**src/rtl/monitoreo_temperatura.sv**
```systemverilog
// Temperature monitor: classifies each sample as cold/normal/hot, drives heater or fan, raises alert on persistence.
// Optional macro MON_ALERT_ACT_EN keeps the cause's actuator on while in ALERTA.
module monitoreo_temperatura #(
    parameter int TEMP_W    = 10,
    parameter int T_BAJO    = 180,
    parameter int T_ALTO    = 260,
    parameter int N_PERSIST = 6,
    parameter int CNT_W     = 4
) (
    input  logic              clk,
    input  logic              arst_n,
    input  logic [TEMP_W-1:0] temp_entrada,
    output logic              alerta,
    output logic              calefactor,
    output logic              ventilador,
    output logic [1:0]        estado_actual,
    output logic [CNT_W-1:0]  contador_salida
);

    typedef enum logic [1:0] {
        NORMAL = 2'b00,
        BAJO   = 2'b01,
        ALTO   = 2'b10,
        ALERTA = 2'b11
    } estado_t;

    localparam logic [TEMP_W-1:0] LIM_BAJO = TEMP_W'(T_BAJO);
    localparam logic [TEMP_W-1:0] LIM_ALTO = TEMP_W'(T_ALTO);
    localparam logic [CNT_W-1:0]  CNT_MAX  = CNT_W'(N_PERSIST);
`ifdef MON_ALERT_ACT_EN
    localparam logic ALERT_ACT = 1'b1;
`else
    localparam logic ALERT_ACT = 1'b0;
`endif

    estado_t            estado_q, estado_d;
    logic [CNT_W-1:0]   cnt_q, cnt_d;
    logic               causa_q, causa_d;
    logic               es_frio, es_caliente, sigue_racha;

    function automatic logic [CNT_W-1:0] sat_inc(input logic [CNT_W-1:0] v);
        return (v >= CNT_MAX) ? CNT_MAX : v + CNT_W'(1);
    endfunction

    always_comb begin
        estado_d    = estado_q;
        cnt_d       = cnt_q;
        causa_d     = causa_q;
        es_frio     = (temp_entrada < LIM_BAJO);
        es_caliente = (temp_entrada >= LIM_ALTO);
        // ALTO always carries causa=1 and BAJO causa=0, so any out-of-range
        // state with a matching cause means the run continues.
        sigue_racha = (estado_q != NORMAL) && (causa_q == es_caliente);

        if (!es_frio && !es_caliente) begin
            estado_d = NORMAL;
            cnt_d    = '0;
        end else begin
            cnt_d    = sigue_racha ? sat_inc(cnt_q) : CNT_W'(1);
            causa_d  = es_caliente;
            if (cnt_d >= CNT_MAX) begin
                estado_d = ALERTA;
            end else begin
                estado_d = es_caliente ? ALTO : BAJO;
            end
        end
    end

    always_ff @(posedge clk or negedge arst_n) begin
        if (!arst_n) begin
            estado_q <= NORMAL;
            cnt_q    <= '0;
            causa_q  <= 1'b0;
        end else begin
            estado_q <= estado_d;
            cnt_q    <= cnt_d;
            causa_q  <= causa_d;
        end
    end

    assign alerta          = (estado_q == ALERTA);
    assign calefactor      = (estado_q == BAJO) || ((estado_q == ALERTA) && ALERT_ACT && !causa_q);
    assign ventilador      = (estado_q == ALTO) || ((estado_q == ALERTA) && ALERT_ACT && causa_q);
    assign estado_actual   = estado_q;
    assign contador_salida = cnt_q;

endmodule

```
**config.mk**
```make
export PLATFORM = ihp-sg13g2
export DESIGN_NAME = monitoreo_temperatura
export DESIGN_NICKNAME = d
export VERILOG_FILES = /design/src/rtl/monitoreo_temperatura.sv
export SDC_FILE = /design/constraint.sdc
export NUM_CORES = 1
export LEC_CHECK = 0
export BUFFER_PORTS_ARGS = -buffer_cell sg13g2_buf_4
export CORE_AREA = 18 18 81 84
export CTS_CLUSTER_DIAMETER = 60
export DETAILED_ROUTE_END_ITERATION = 6
export DIE_AREA = 0 0 99 102
export PLACE_DENSITY = 0.43
export SLEW_MARGIN = 20
export SYNTH_ARGS = -nofsm -noshare
export SYNTH_HDL_FRONTEND = slang
export SYNTH_SLANG_ARGS = --single-unit
```
**constraint.sdc**
```tcl
create_clock -name clk -period 1.5 [get_ports clk]
set_clock_uncertainty 0.2 [all_clocks]
set_input_delay 0.225 -clock clk [delete_from_list [all_inputs] [get_ports clk]]
set_output_delay 0.225 -clock clk [all_outputs]
set_load 0.03 [all_outputs]
```
==> results of run 1 <==
[stage by stage]
step                       util  instances
after floorplan               -         42
after global placement    0.214         58
after detailed placement  0.214         58
after CTS                 0.221         61
after global routing      0.221         61
final                     0.221         61
[layout make-up]
class,count,share of cell area
sequential,6,0.331
inverter,3,0.0184
multi-input combinational,31,0.333
clock buffer,3,0.0307
timing repair buffer,17,0.278
tie,1,0.00818
[flip-flops by register name, indices dropped and copies added, names as in the netlist]
register	flops
contador_salida	3
estado_actual	2
causa_q	1
[worst paths after layout]
path | from | end | cells past startpoint
worst max-delay path | temp_entrada[3] | contador_salida[1] | 5
worst min register to register | causa_q | estado_actual[0] | 2
worst max register to register | contador_salida[2] | contador_salida[0] | 4
worst min-delay path | arst_n | contador_salida[2] | 1
max in group asynchronous | arst_n | estado_actual[1] | 1
min in group clk | causa_q | estado_actual[0] | 2
[logic make-up (layout without fill, tap and decap cells)]
group | Yosys count | count (layout) | synth area share
flops | 6 | 6 | 0.474
buf+inv | 4 | 23 | 0.0380
simple gates | 23 | 23 | 0.325
other cells | 1 | 1 | 0.0117
compound gates | 7 | 7 | 0.123
mux | 1 | 1 | 0.0292
[report_power, final]
part	internal, uW	total [uW]	switching (uW)
Sequential	242	259	16.7
Combinational	60.2	124	63.5
Clock	39.2	74.3	34.9
Total	341	456	115
[critical path, delay by kind of cell]
| family | cells | cell delay (ps) |
|---|---|---|
| buf+inv | 1 | 60 |
| mux | 1 | 180 |
| simple gates | 2 | 200 |
| compound gates | 1 | 250 |
[placed cells by master, fill, tap and decap left out, drive strengths merged]
cell type | synthesis | layout
a21oi | 3 | 3
a221oi | 1 | 1
a22oi | 1 | 1
and2 | 2 | 2
and3 | 1 | 1
buf | 1 | 20
dfrbpq | 6 | 6
inv | 3 | 3
mux2 | 1 | 1
nand2 | 2 | 2
nand2b | 1 | 1
nand4 | 2 | 2
nor2 | 7 | 7
nor2b | 3 | 3
nor3 | 1 | 1
nor4 | 1 | 1
o21ai | 2 | 2
or2 | 3 | 3
tielo | 1 | 1
[metal layers]
metal / GRT usage / part of all wire
Metal5: 0 / 0
Metal4: 0 / 0.012
Metal3: 0.0424 / 0.55
Metal2: 0.0442 / 0.44
==> run_results.csv, run 1 <==
group,metric,value,unit
floorplan,row_count,17,
sta,layout_min_cycle_time,1080,ps
drt,drt_iter0_drc,44,
sta,hold_viol_final,0,
setup_path,crit_path_max_incr_delay,250,ps
cells_and_area,stdcell_area,887,um2
power_and_ir_drop,cellLeakagePower,0.198,uW
clock_tree,htreeDepth,1,
drt,ant_nets,0,
synthesis,syn_area_per_cell,14.8,um2
place,placed_area,860,um2
synthesis,synth_common_cells,"nor2_1, dfrbpq_1, inv_1, nor2b_1, or2_1",
grt,first_global_vias,349,
synthesis,synth_flop_cell,"dfrbpq_1",
setup_path,cp_slowest_cell,"a221oi_1",
grt,antenna_found_initial,0,
sta,whs,82.7,ps
sta,fin_ws,421,ps
floorplan,core,0.00401,mm2
setup_path,worst_setup_path_start_kind,"primary input",
floorplan,fp.dieW,99,um
floorplan,die_h,102,um
sta,slew_violations,0,
cells_and_area,seq_area,294,um2
cells_and_area,layout-drive-gt1-share,0.361,
setup_path,path_class,"primary input to flop",
grt,grt_max_degree,7,
drt,via_per_inst,5.52,
setup_path,worstPathMaxFanout,4,
sta,max_freq,927,MHz
synthesis,netlist.top_cell.by_area,"dfrbpq_1",
cells_and_area,areaGrowthSynthToFinish,43.0,%
status,status,"finished, final reports clean",
drt,wl_metal3,772,um
sta,final-setup-viol-count,0,
sta,worst_slew_pin_slew,276,ps
floorplan,initial_core_util,0.155,
power_and_ir_drop,ir_drop,0.937,mV
synthesis,ys.warnings.count,1,
sta,rsz0062_at_grt,"no",
synthesis,synth_area_leaders,"dfrbpq_1, nor2_1, nor2b_1",
clock_tree,insertion_delay,150,ps
clock_tree,cts_tree,"done",
drt,metal4_length,17,um
cells_and_area,final_nets,75,
place,post-place-ws,279,ps
grt,grt_pass1_wl,2.20,mm
setup_path,cp-end-kind,"flop",
clock_tree,cts.sinks,6,
clock_tree,ctsResizeCount,0,
grt,grt_overflow_total,0,
place,io_buffers,17,
job,cap_viol_max_count,0,
place,gp_congestion,0.528,
clock_tree,clk_pin_slew,40,ps
synthesis,synth_most_common_cell,"nor2_1",
floorplan,io_pins,21,
cells_and_area,multi_input_area,296,um2
cells_and_area,diodes,0,
setup_path,crit_path_cell_trace,"buf_4 -> or2_1 -> a221oi_1 -> mux2_1 -> nor2b_1",
worst_hold_path,hp-class,"primary input to async pin",
drt,wl_per_cell,23.0,um
place,dpl.hpwl,1.17,mm
synthesis,ys_seq_area_frac,0.474,
floorplan,tapCellCount,0,
drt,drcViolationCount,0,
drt,dr_total_vias,337,
drt,drt_wl_total,1.40,mm
synthesis,syn_inst,42,
clock_tree,root_buffer,"buf_2",
synthesis,syn-num-nets,54,
floorplan,die-area,0.0101,mm2
grt,track_usage,0.0217,
drt,metal2_length,614,um
setup_path,critical_path_required,1330,ps
setup_path,reg2reg_slack,540,ps
setup_path,arrival,900,ps
synthesis,netlist.area_leader.share,0.474,
clock_tree,numCtsBuffers,3,
power_and_ir_drop,p_per_area,514,mW/mm2
clock_tree,cts_setup_buffers,0,
sta,drv_fanout,0,
synthesis,synth.distinct_cells,20,
cells_and_area,fillers,295,
drt,firstDrtPassIters,4,
clock_tree,holdBufCountCts,0,
power_and_ir_drop,p_total,456,uW
clock_tree,clockBufferDepth,2,
synthesis,ys_ff_latch,6,
synthesis,netlist_area,621,um2
sta,relSlewSlack,0.890,
sta,setup_tns,0,ps
sta,period_share,0.719,
Note: power is estimated with default switching activity, not from simulation.
==> run 2, diff against run 1 <==
==> constraint.sdc (replaced) <==
create_clock -name clk -period 1 [get_ports clk]
set_clock_uncertainty 0.2 [all_clocks]
set_input_delay 0.15 -clock clk [delete_from_list [all_inputs] [get_ports clk]]
set_output_delay 0.15 -clock clk [all_outputs]
set_load 0.03 [all_outputs]
==> run 2 against run 1 <==
Against the previous run:
- flip-flop and latch count is the same
- final area grew 15%
- critical path depth shrank 2
- via count grew 8.0%
- wire length grew 4.3%
- worst hold slack lost 66 ps
- count of clock-buffer cells in the layout is the same
- clock power grew 44%
- critical endpoint is now calefactor
- largest cell class is now non-clock buffers
==> run_results.csv, run 2 (synthesis gave the netlist of run 1 again) <==
group,metric,value,unit
sta,max_freq,1040,MHz
cells_and_area,final_nets,86,
clock_tree,numCtsBuffers,3,
power_and_ir_drop,cellLeakagePower,0.191,uW
status,status,"finished, final reports clean",
drt,via_per_inst,5.06,
grt,grt_overflow_total,0,
floorplan,row_count,17,
cells_and_area,final_common_cell,"buf_4",
floorplan,fp.dieW,99,um
job,cap_viol_max_count,0,
floorplan,die-area,0.0101,mm2
drt,drcViolationCount,0,
setup_path,worst_setup_path_start_kind,"flop",
floorplan,die_h,102,um
sta,fin_ws,36.1,ps
drt,wl_per_cell,20.3,um
grt,antenna_found_initial,0,
grt,grt_max_degree,7,
power_and_ir_drop,ir_drop,1.89,mV
clock_tree,root_buffer,"buf_2",
drt,drt_wl_total,1.47,mm
drt,wl_metal3,730,um
sta,rsz0062_at_grt,"yes",
floorplan,tapCellCount,0,
setup_path,cp-end-kind,"output port",
clock_tree,clk_pin_slew,40,ps
place,gp_congestion,0.537,
floorplan,core,0.00401,mm2
sta,drv_fanout,0,
cells_and_area,fillers,292,
grt,track_usage,0.0225,
sta,setup_tns,0,ps
sta,whs,16.4,ps
drt,firstDrtPassIters,4,
cells_and_area,largest_reg_flops,3,
setup_path,arrival,610,ps
clock_tree,cts.sinks,6,
sta,relSlewSlack,0.929,
place,post-place-ws,-100,ps
sta,worst_slew_pin_slew,178,ps
setup_path,worstPathMaxFanout,4,
sta,layout_min_cycle_time,964,ps
sta,period_share,0.964,
floorplan,io_pins,21,
setup_path,path_class,"flop to output port",
clock_tree,htreeDepth,1,
cells_and_area,layout-drive-gt1-share,0.389,
drt,drt_iter0_drc,30,
worst_hold_path,hp-class,"primary input to async pin",
sta,slew_violations,0,
place,dpl.hpwl,1.27,mm
drt,dr_total_vias,364,
grt,first_global_vias,370,
clock_tree,cts_tree,"done",
cells_and_area,areaGrowthSynthToFinish,64.9,%
floorplan,initial_core_util,0.155,
setup_path,critical_path_required,650,ps
sta,final-setup-viol-count,0,
power_and_ir_drop,p_per_area,695,mW/mm2
grt,grt_pass1_wl,2.34,mm
drt,ant_nets,0,
sta,hold_viol_final,0,
drt,metal2_length,702,um
clock_tree,clockBufferDepth,2,
drt,metal4_length,32,um
cells_and_area,diodes,0,
cells_and_area,mostFrequentLayoutCells,"buf_4, buf_1, nor2_1",
place,io_buffers,17,
clock_tree,insertion_delay,140,ps
-- run 2: cell types whose count changed in the layout (fill, tap and decap cells not counted) --
cell,delta
buf_1,+9
buf_2,+2
buf_4,-2
nor2b_1,-2
nor2b_2,+2
buf_16,+1
buf_8,+1
dfrbpq_1,-1
dfrbpq_2,+1
nor2_1,-1
nor2_2,+1
-- run 2: timing repair --
| item | in CTS | in global routing |
|---|---|---|
| gates cloned | 0 | 0 |
| hold buffers | 0 | 0 |
| resized for setup | 2 | 6 |
| setup endpoints to repair | 2 | 5 |
| setup buffers | 0 | 2 |
-- run 2: per-stage QoR --
| step | power [uW] | cells | instance area [um2] | utilization |
|---|---|---|---|---|
| floorplan | 488 | 42 | 621 | - |
| global placement | 592 | 68 | 934 | 0.233 |
| detailed placement | 592 | 68 | 934 | 0.233 |
| CTS | 701 | 70 | 960 | 0.239 |
| global route | 749 | 72 | 1020 | 0.255 |
| finish | 711 | 72 | 1020 | 0.255 |
-- run 2: layout make-up --
class                   instances  area, um2  area share
multi-input cells              31        307       0.300
flip-flops and latches          6        296       0.289
clock buffers                   3       27.2      0.0266
repair buffers                 28        370       0.362
tie cells                       1       7.26     0.00709
inverters                       3       16.3      0.0160
-- run 2: final timing paths --
check / start / endpoint / slack [ps] / cells after the start
worst max-delay path: estado_actual[0] / calefactor / 40 / 3
worst min-delay path: arst_n / estado_actual[1] / 20 / 1
worst max register to register: contador_salida[1] / contador_salida[0] / 110 / 4
worst min register to register: causa_q / estado_actual[0] / 140 / 2
max in group asynchronous: arst_n / contador_salida[2] / 560 / 1
min in group clk: temp_entrada[9] / causa_q / 140 / 5
-- run 2: critical path, stage by stage (launching register included) --
cell      delay [ps]
dfrbpq_1         180
buf_2             90
nor2b_2          120
buf_8             90
-- run 2: report_power, final --
part,internal [uW],switching [uW],total [uW]
sequential,364,16.7,380
clock,58.7,47.9,107
combinational,113,110,224
total,536,175,711
-- run 2: layer usage --
metal | vias up | share of wire | global-route usage
Metal1 | 205 | - | -
Metal2 | 151 | 0.48 | 0.0522
Metal3 | 8 | 0.50 | 0.0390
Metal4 | 0 | 0.022 | 0
Metal5 | - | 0 | 0
==> run 3, diff against run 2 <==
--- a/config.mk
+++ b/config.mk
@@ -10,7 +10,7 @@
 export CTS_CLUSTER_DIAMETER = 60
 export DETAILED_ROUTE_END_ITERATION = 6
 export DIE_AREA = 0 0 99 102
-export PLACE_DENSITY = 0.43
+export RECOVER_POWER = 25
 export SLEW_MARGIN = 20
 export SYNTH_ARGS = -nofsm -noshare
 export SYNTH_HDL_FRONTEND = slang
==> run 3 against run 2 <==
Against the previous run:
- sequential power increased by 1%
- count of clock-buffer cells in the layout unchanged
- first-iteration DRC count decreased by 70%
- worst hold slack improved by 120 ps
- flip-flop and latch count unchanged
- non-clock buffer count decreased by 2
- critical path type is now primary input to flop
- final cell count decreased by 2.8%
- combinational power decreased by 5%
- final area decreased by 5.0%
- largest cell class unchanged
- via count decreased by 3.0%
- clock power increased by 7%
==> run_results.csv, run 3 (synthesis gave the netlist of run 1 again) <==
group,metric,value,unit
status,status,"finished, final reports clean",
floorplan,fp.dieW,99,um
cells_and_area,areaGrowthSynthToFinish,56.7,%
drt,metal2_length,711,um
setup_path,critical_path_required,830,ps
sta,period_share,0.951,
grt,grt_pass1_wl,2.46,mm
cells_and_area,final_common_cell,"buf_4",
floorplan,tapCellCount,0,
power_and_ir_drop,ir_drop,2.23,mV
clock_tree,cts_setup_buffers,0,
drt,ant_nets,0,
setup_path,worst_setup_path_start_kind,"primary input",
clock_tree,cts.sinks,6,
drt,firstDrtPassIters,3,
drt,metal4_length,0,um
power_and_ir_drop,p_sw,185,uW
grt,first_global_vias,379,
sta,slew_violations,0,
job,cap_viol_max_count,0,
sta,final-setup-viol-count,0,
drt,drcViolationCount,0,
power_and_ir_drop,p_total,711,uW
power_and_ir_drop,swShare,0.259,
sta,layout_min_cycle_time,951,ps
setup_path,cp_slowest_cell,"a221oi_1",
sta,hold_viol_final,0,
power_and_ir_drop,pwr-share-clk,0.160,
drt,via_per_inst,5.04,
cells_and_area,fillers,292,
floorplan,io_pins,21,
setup_path,cp_top_family,"simple AND/OR/NAND/NOR gates",
cells_and_area,mostFrequentLayoutCells,"buf_4, buf_1, nor2_1, buf_2, dfrbpq_1",
sta,max_freq,1050,MHz
place,io_buffers,17,
setup_path,cp-end-kind,"flop",
drt,wl_per_cell,21.8,um
floorplan,die-area,0.0101,mm2
setup_path,crit_path_max_incr_delay,130,ps
sta,whs,140,ps
grt,track_usage,0.0228,
setup_path,arrival,780,ps
clock_tree,cts_tree,"done",
power_and_ir_drop,intPower,526,uW
power_and_ir_drop,cellLeakagePower,0.194,uW
cells_and_area,largest_reg_flops,3,
power_and_ir_drop,pwr-share-comb,0.299,
power_and_ir_drop,seqPwrFrac,0.541,
setup_path,path_class,"primary input to flop",
floorplan,die_h,102,um
floorplan,row_count,17,
sta,worst_slew_pin_slew,198,ps
drt,dr_total_vias,353,
grt,grt_max_degree,7,
clock_tree,root_buffer,"buf_2",
sta,rsz0062_at_grt,"yes",
clock_tree,clockBufferDepth,2,
drt,drt_iter0_drc,9,
clock_tree,htreeDepth,1,
floorplan,core,0.00401,mm2
clock_tree,numCtsBuffers,3,
grt,grt_overflow_total,0,
setup_path,worstPathMaxFanout,4,
cells_and_area,layout-drive-gt1-share,0.400,
grt,antenna_found_initial,0,
floorplan,initial_core_util,0.155,
worst_hold_path,hp-class,"flop to flop",
cells_and_area,diodes,0,
power_and_ir_drop,p_per_area,731,mW/mm2
sta,relSlewSlack,0.921,
place,dpl.hpwl,1.25,mm
sta,setup_tns,0,ps
place,gp_congestion,0.542,
clock_tree,clk_pin_slew,40,ps
drt,wl_metal3,812,um
setup_path,crit_path_cell_trace,"buf_4 -> or2_1 -> a221oi_1 -> buf_2 -> mux2_1 -> nor2b_2",
cells_and_area,final_nets,84,
sta,drv_fanout,0,
drt,top_layer_used,"Metal3",
drt,drt_wl_total,1.52,mm
clock_tree,insertion_delay,150,ps
setup_path,cp_num_buf_inv,2,
-- run 3: cell count changes in the layout (fill, tap and decap cells not counted) --
cell / before / now
nor2b_1: 1 / 2
dlygate4sd3_1: 0 / 1
buf_16: 1 / 0
buf_8: 1 / 0
buf_4: 15 / 16
buf_1: 9 / 7
nor2_2: 1 / 2
nor2b_2: 2 / 1
nor2_1: 6 / 5
dfrbpq_2: 1 / 2
dfrbpq_1: 5 / 4
-- run 3: worst paths after layout --
check | start | to | slack (ps) | cells past startpoint
hold / removal | causa_q | estado_actual[0] | 140 | 2
setup / recovery | temp_entrada[3] | contador_salida[1] | 50 | 6
setup reg to reg | contador_salida[1] | contador_salida[0] | 90 | 4
min in group asynchronous | arst_n | contador_salida[2] | 470 | 2
max in group asynchronous | arst_n | causa_q | 110 | 2
hold reg to reg | causa_q | estado_actual[0] | 140 | 2
-- run 3: tightest hold or removal path, delay by kind of cell, from the launching register on --
kind | cells | cell delay (ps)
flip-flops | 1 | 200
AND/OR/NAND/NOR | 2 | 100
-- run 3: per-stage QoR --
step | utilization | cell area (um2) | cells | setup slack, ps
floorplan | - | 621 | 42 | -1.30
global placement | 0.229 | 920 | 66 | -101
global route | 0.243 | 973 | 70 | -8.61
CTS | 0.236 | 947 | 69 | 17.7
detailed placement | 0.229 | 920 | 66 | -94.0
finish | 0.243 | 973 | 70 | 48.9
-- run 3: layer usage --
layer   global-route usage  vias to the layer above
Metal1                   -                      203
Metal2              0.0522                      150
Metal3              0.0401                        0
Metal4                   0                        0
Metal5                   0                        -
-- run 3: timing repair --
item	in CTS	in global routing
hold buffers	0	1
hold endpoints to repair	0	3
resized for setup	0	6
setup endpoints to repair	0	7
-- run 3: power groups by stage --
stage | clock [uW] | sequential, uW | combinational, uW
2_1_floorplan | 0 | 415 | 72.4
3_3_place_gp | 0 | 384 | 201
3_5_place_dp | 0 | 385 | 206
4_1_cts | 116 | 382 | 207
5_1_grt | 128 | 391 | 234
6_report | 114 | 385 | 213
-- run 3: cell type report --
class | instances | area (um2) | share of cell area
Inverter | 3 | 16.3 | 0.0168
Timing Repair Buffer | 26 | 318 | 0.326
Tie cell | 1 | 7.26 | 0.00746
Clock buffer | 3 | 27.2 | 0.0280
Multi-Input combinational cell | 31 | 307 | 0.315
Sequential cell | 6 | 298 | 0.306
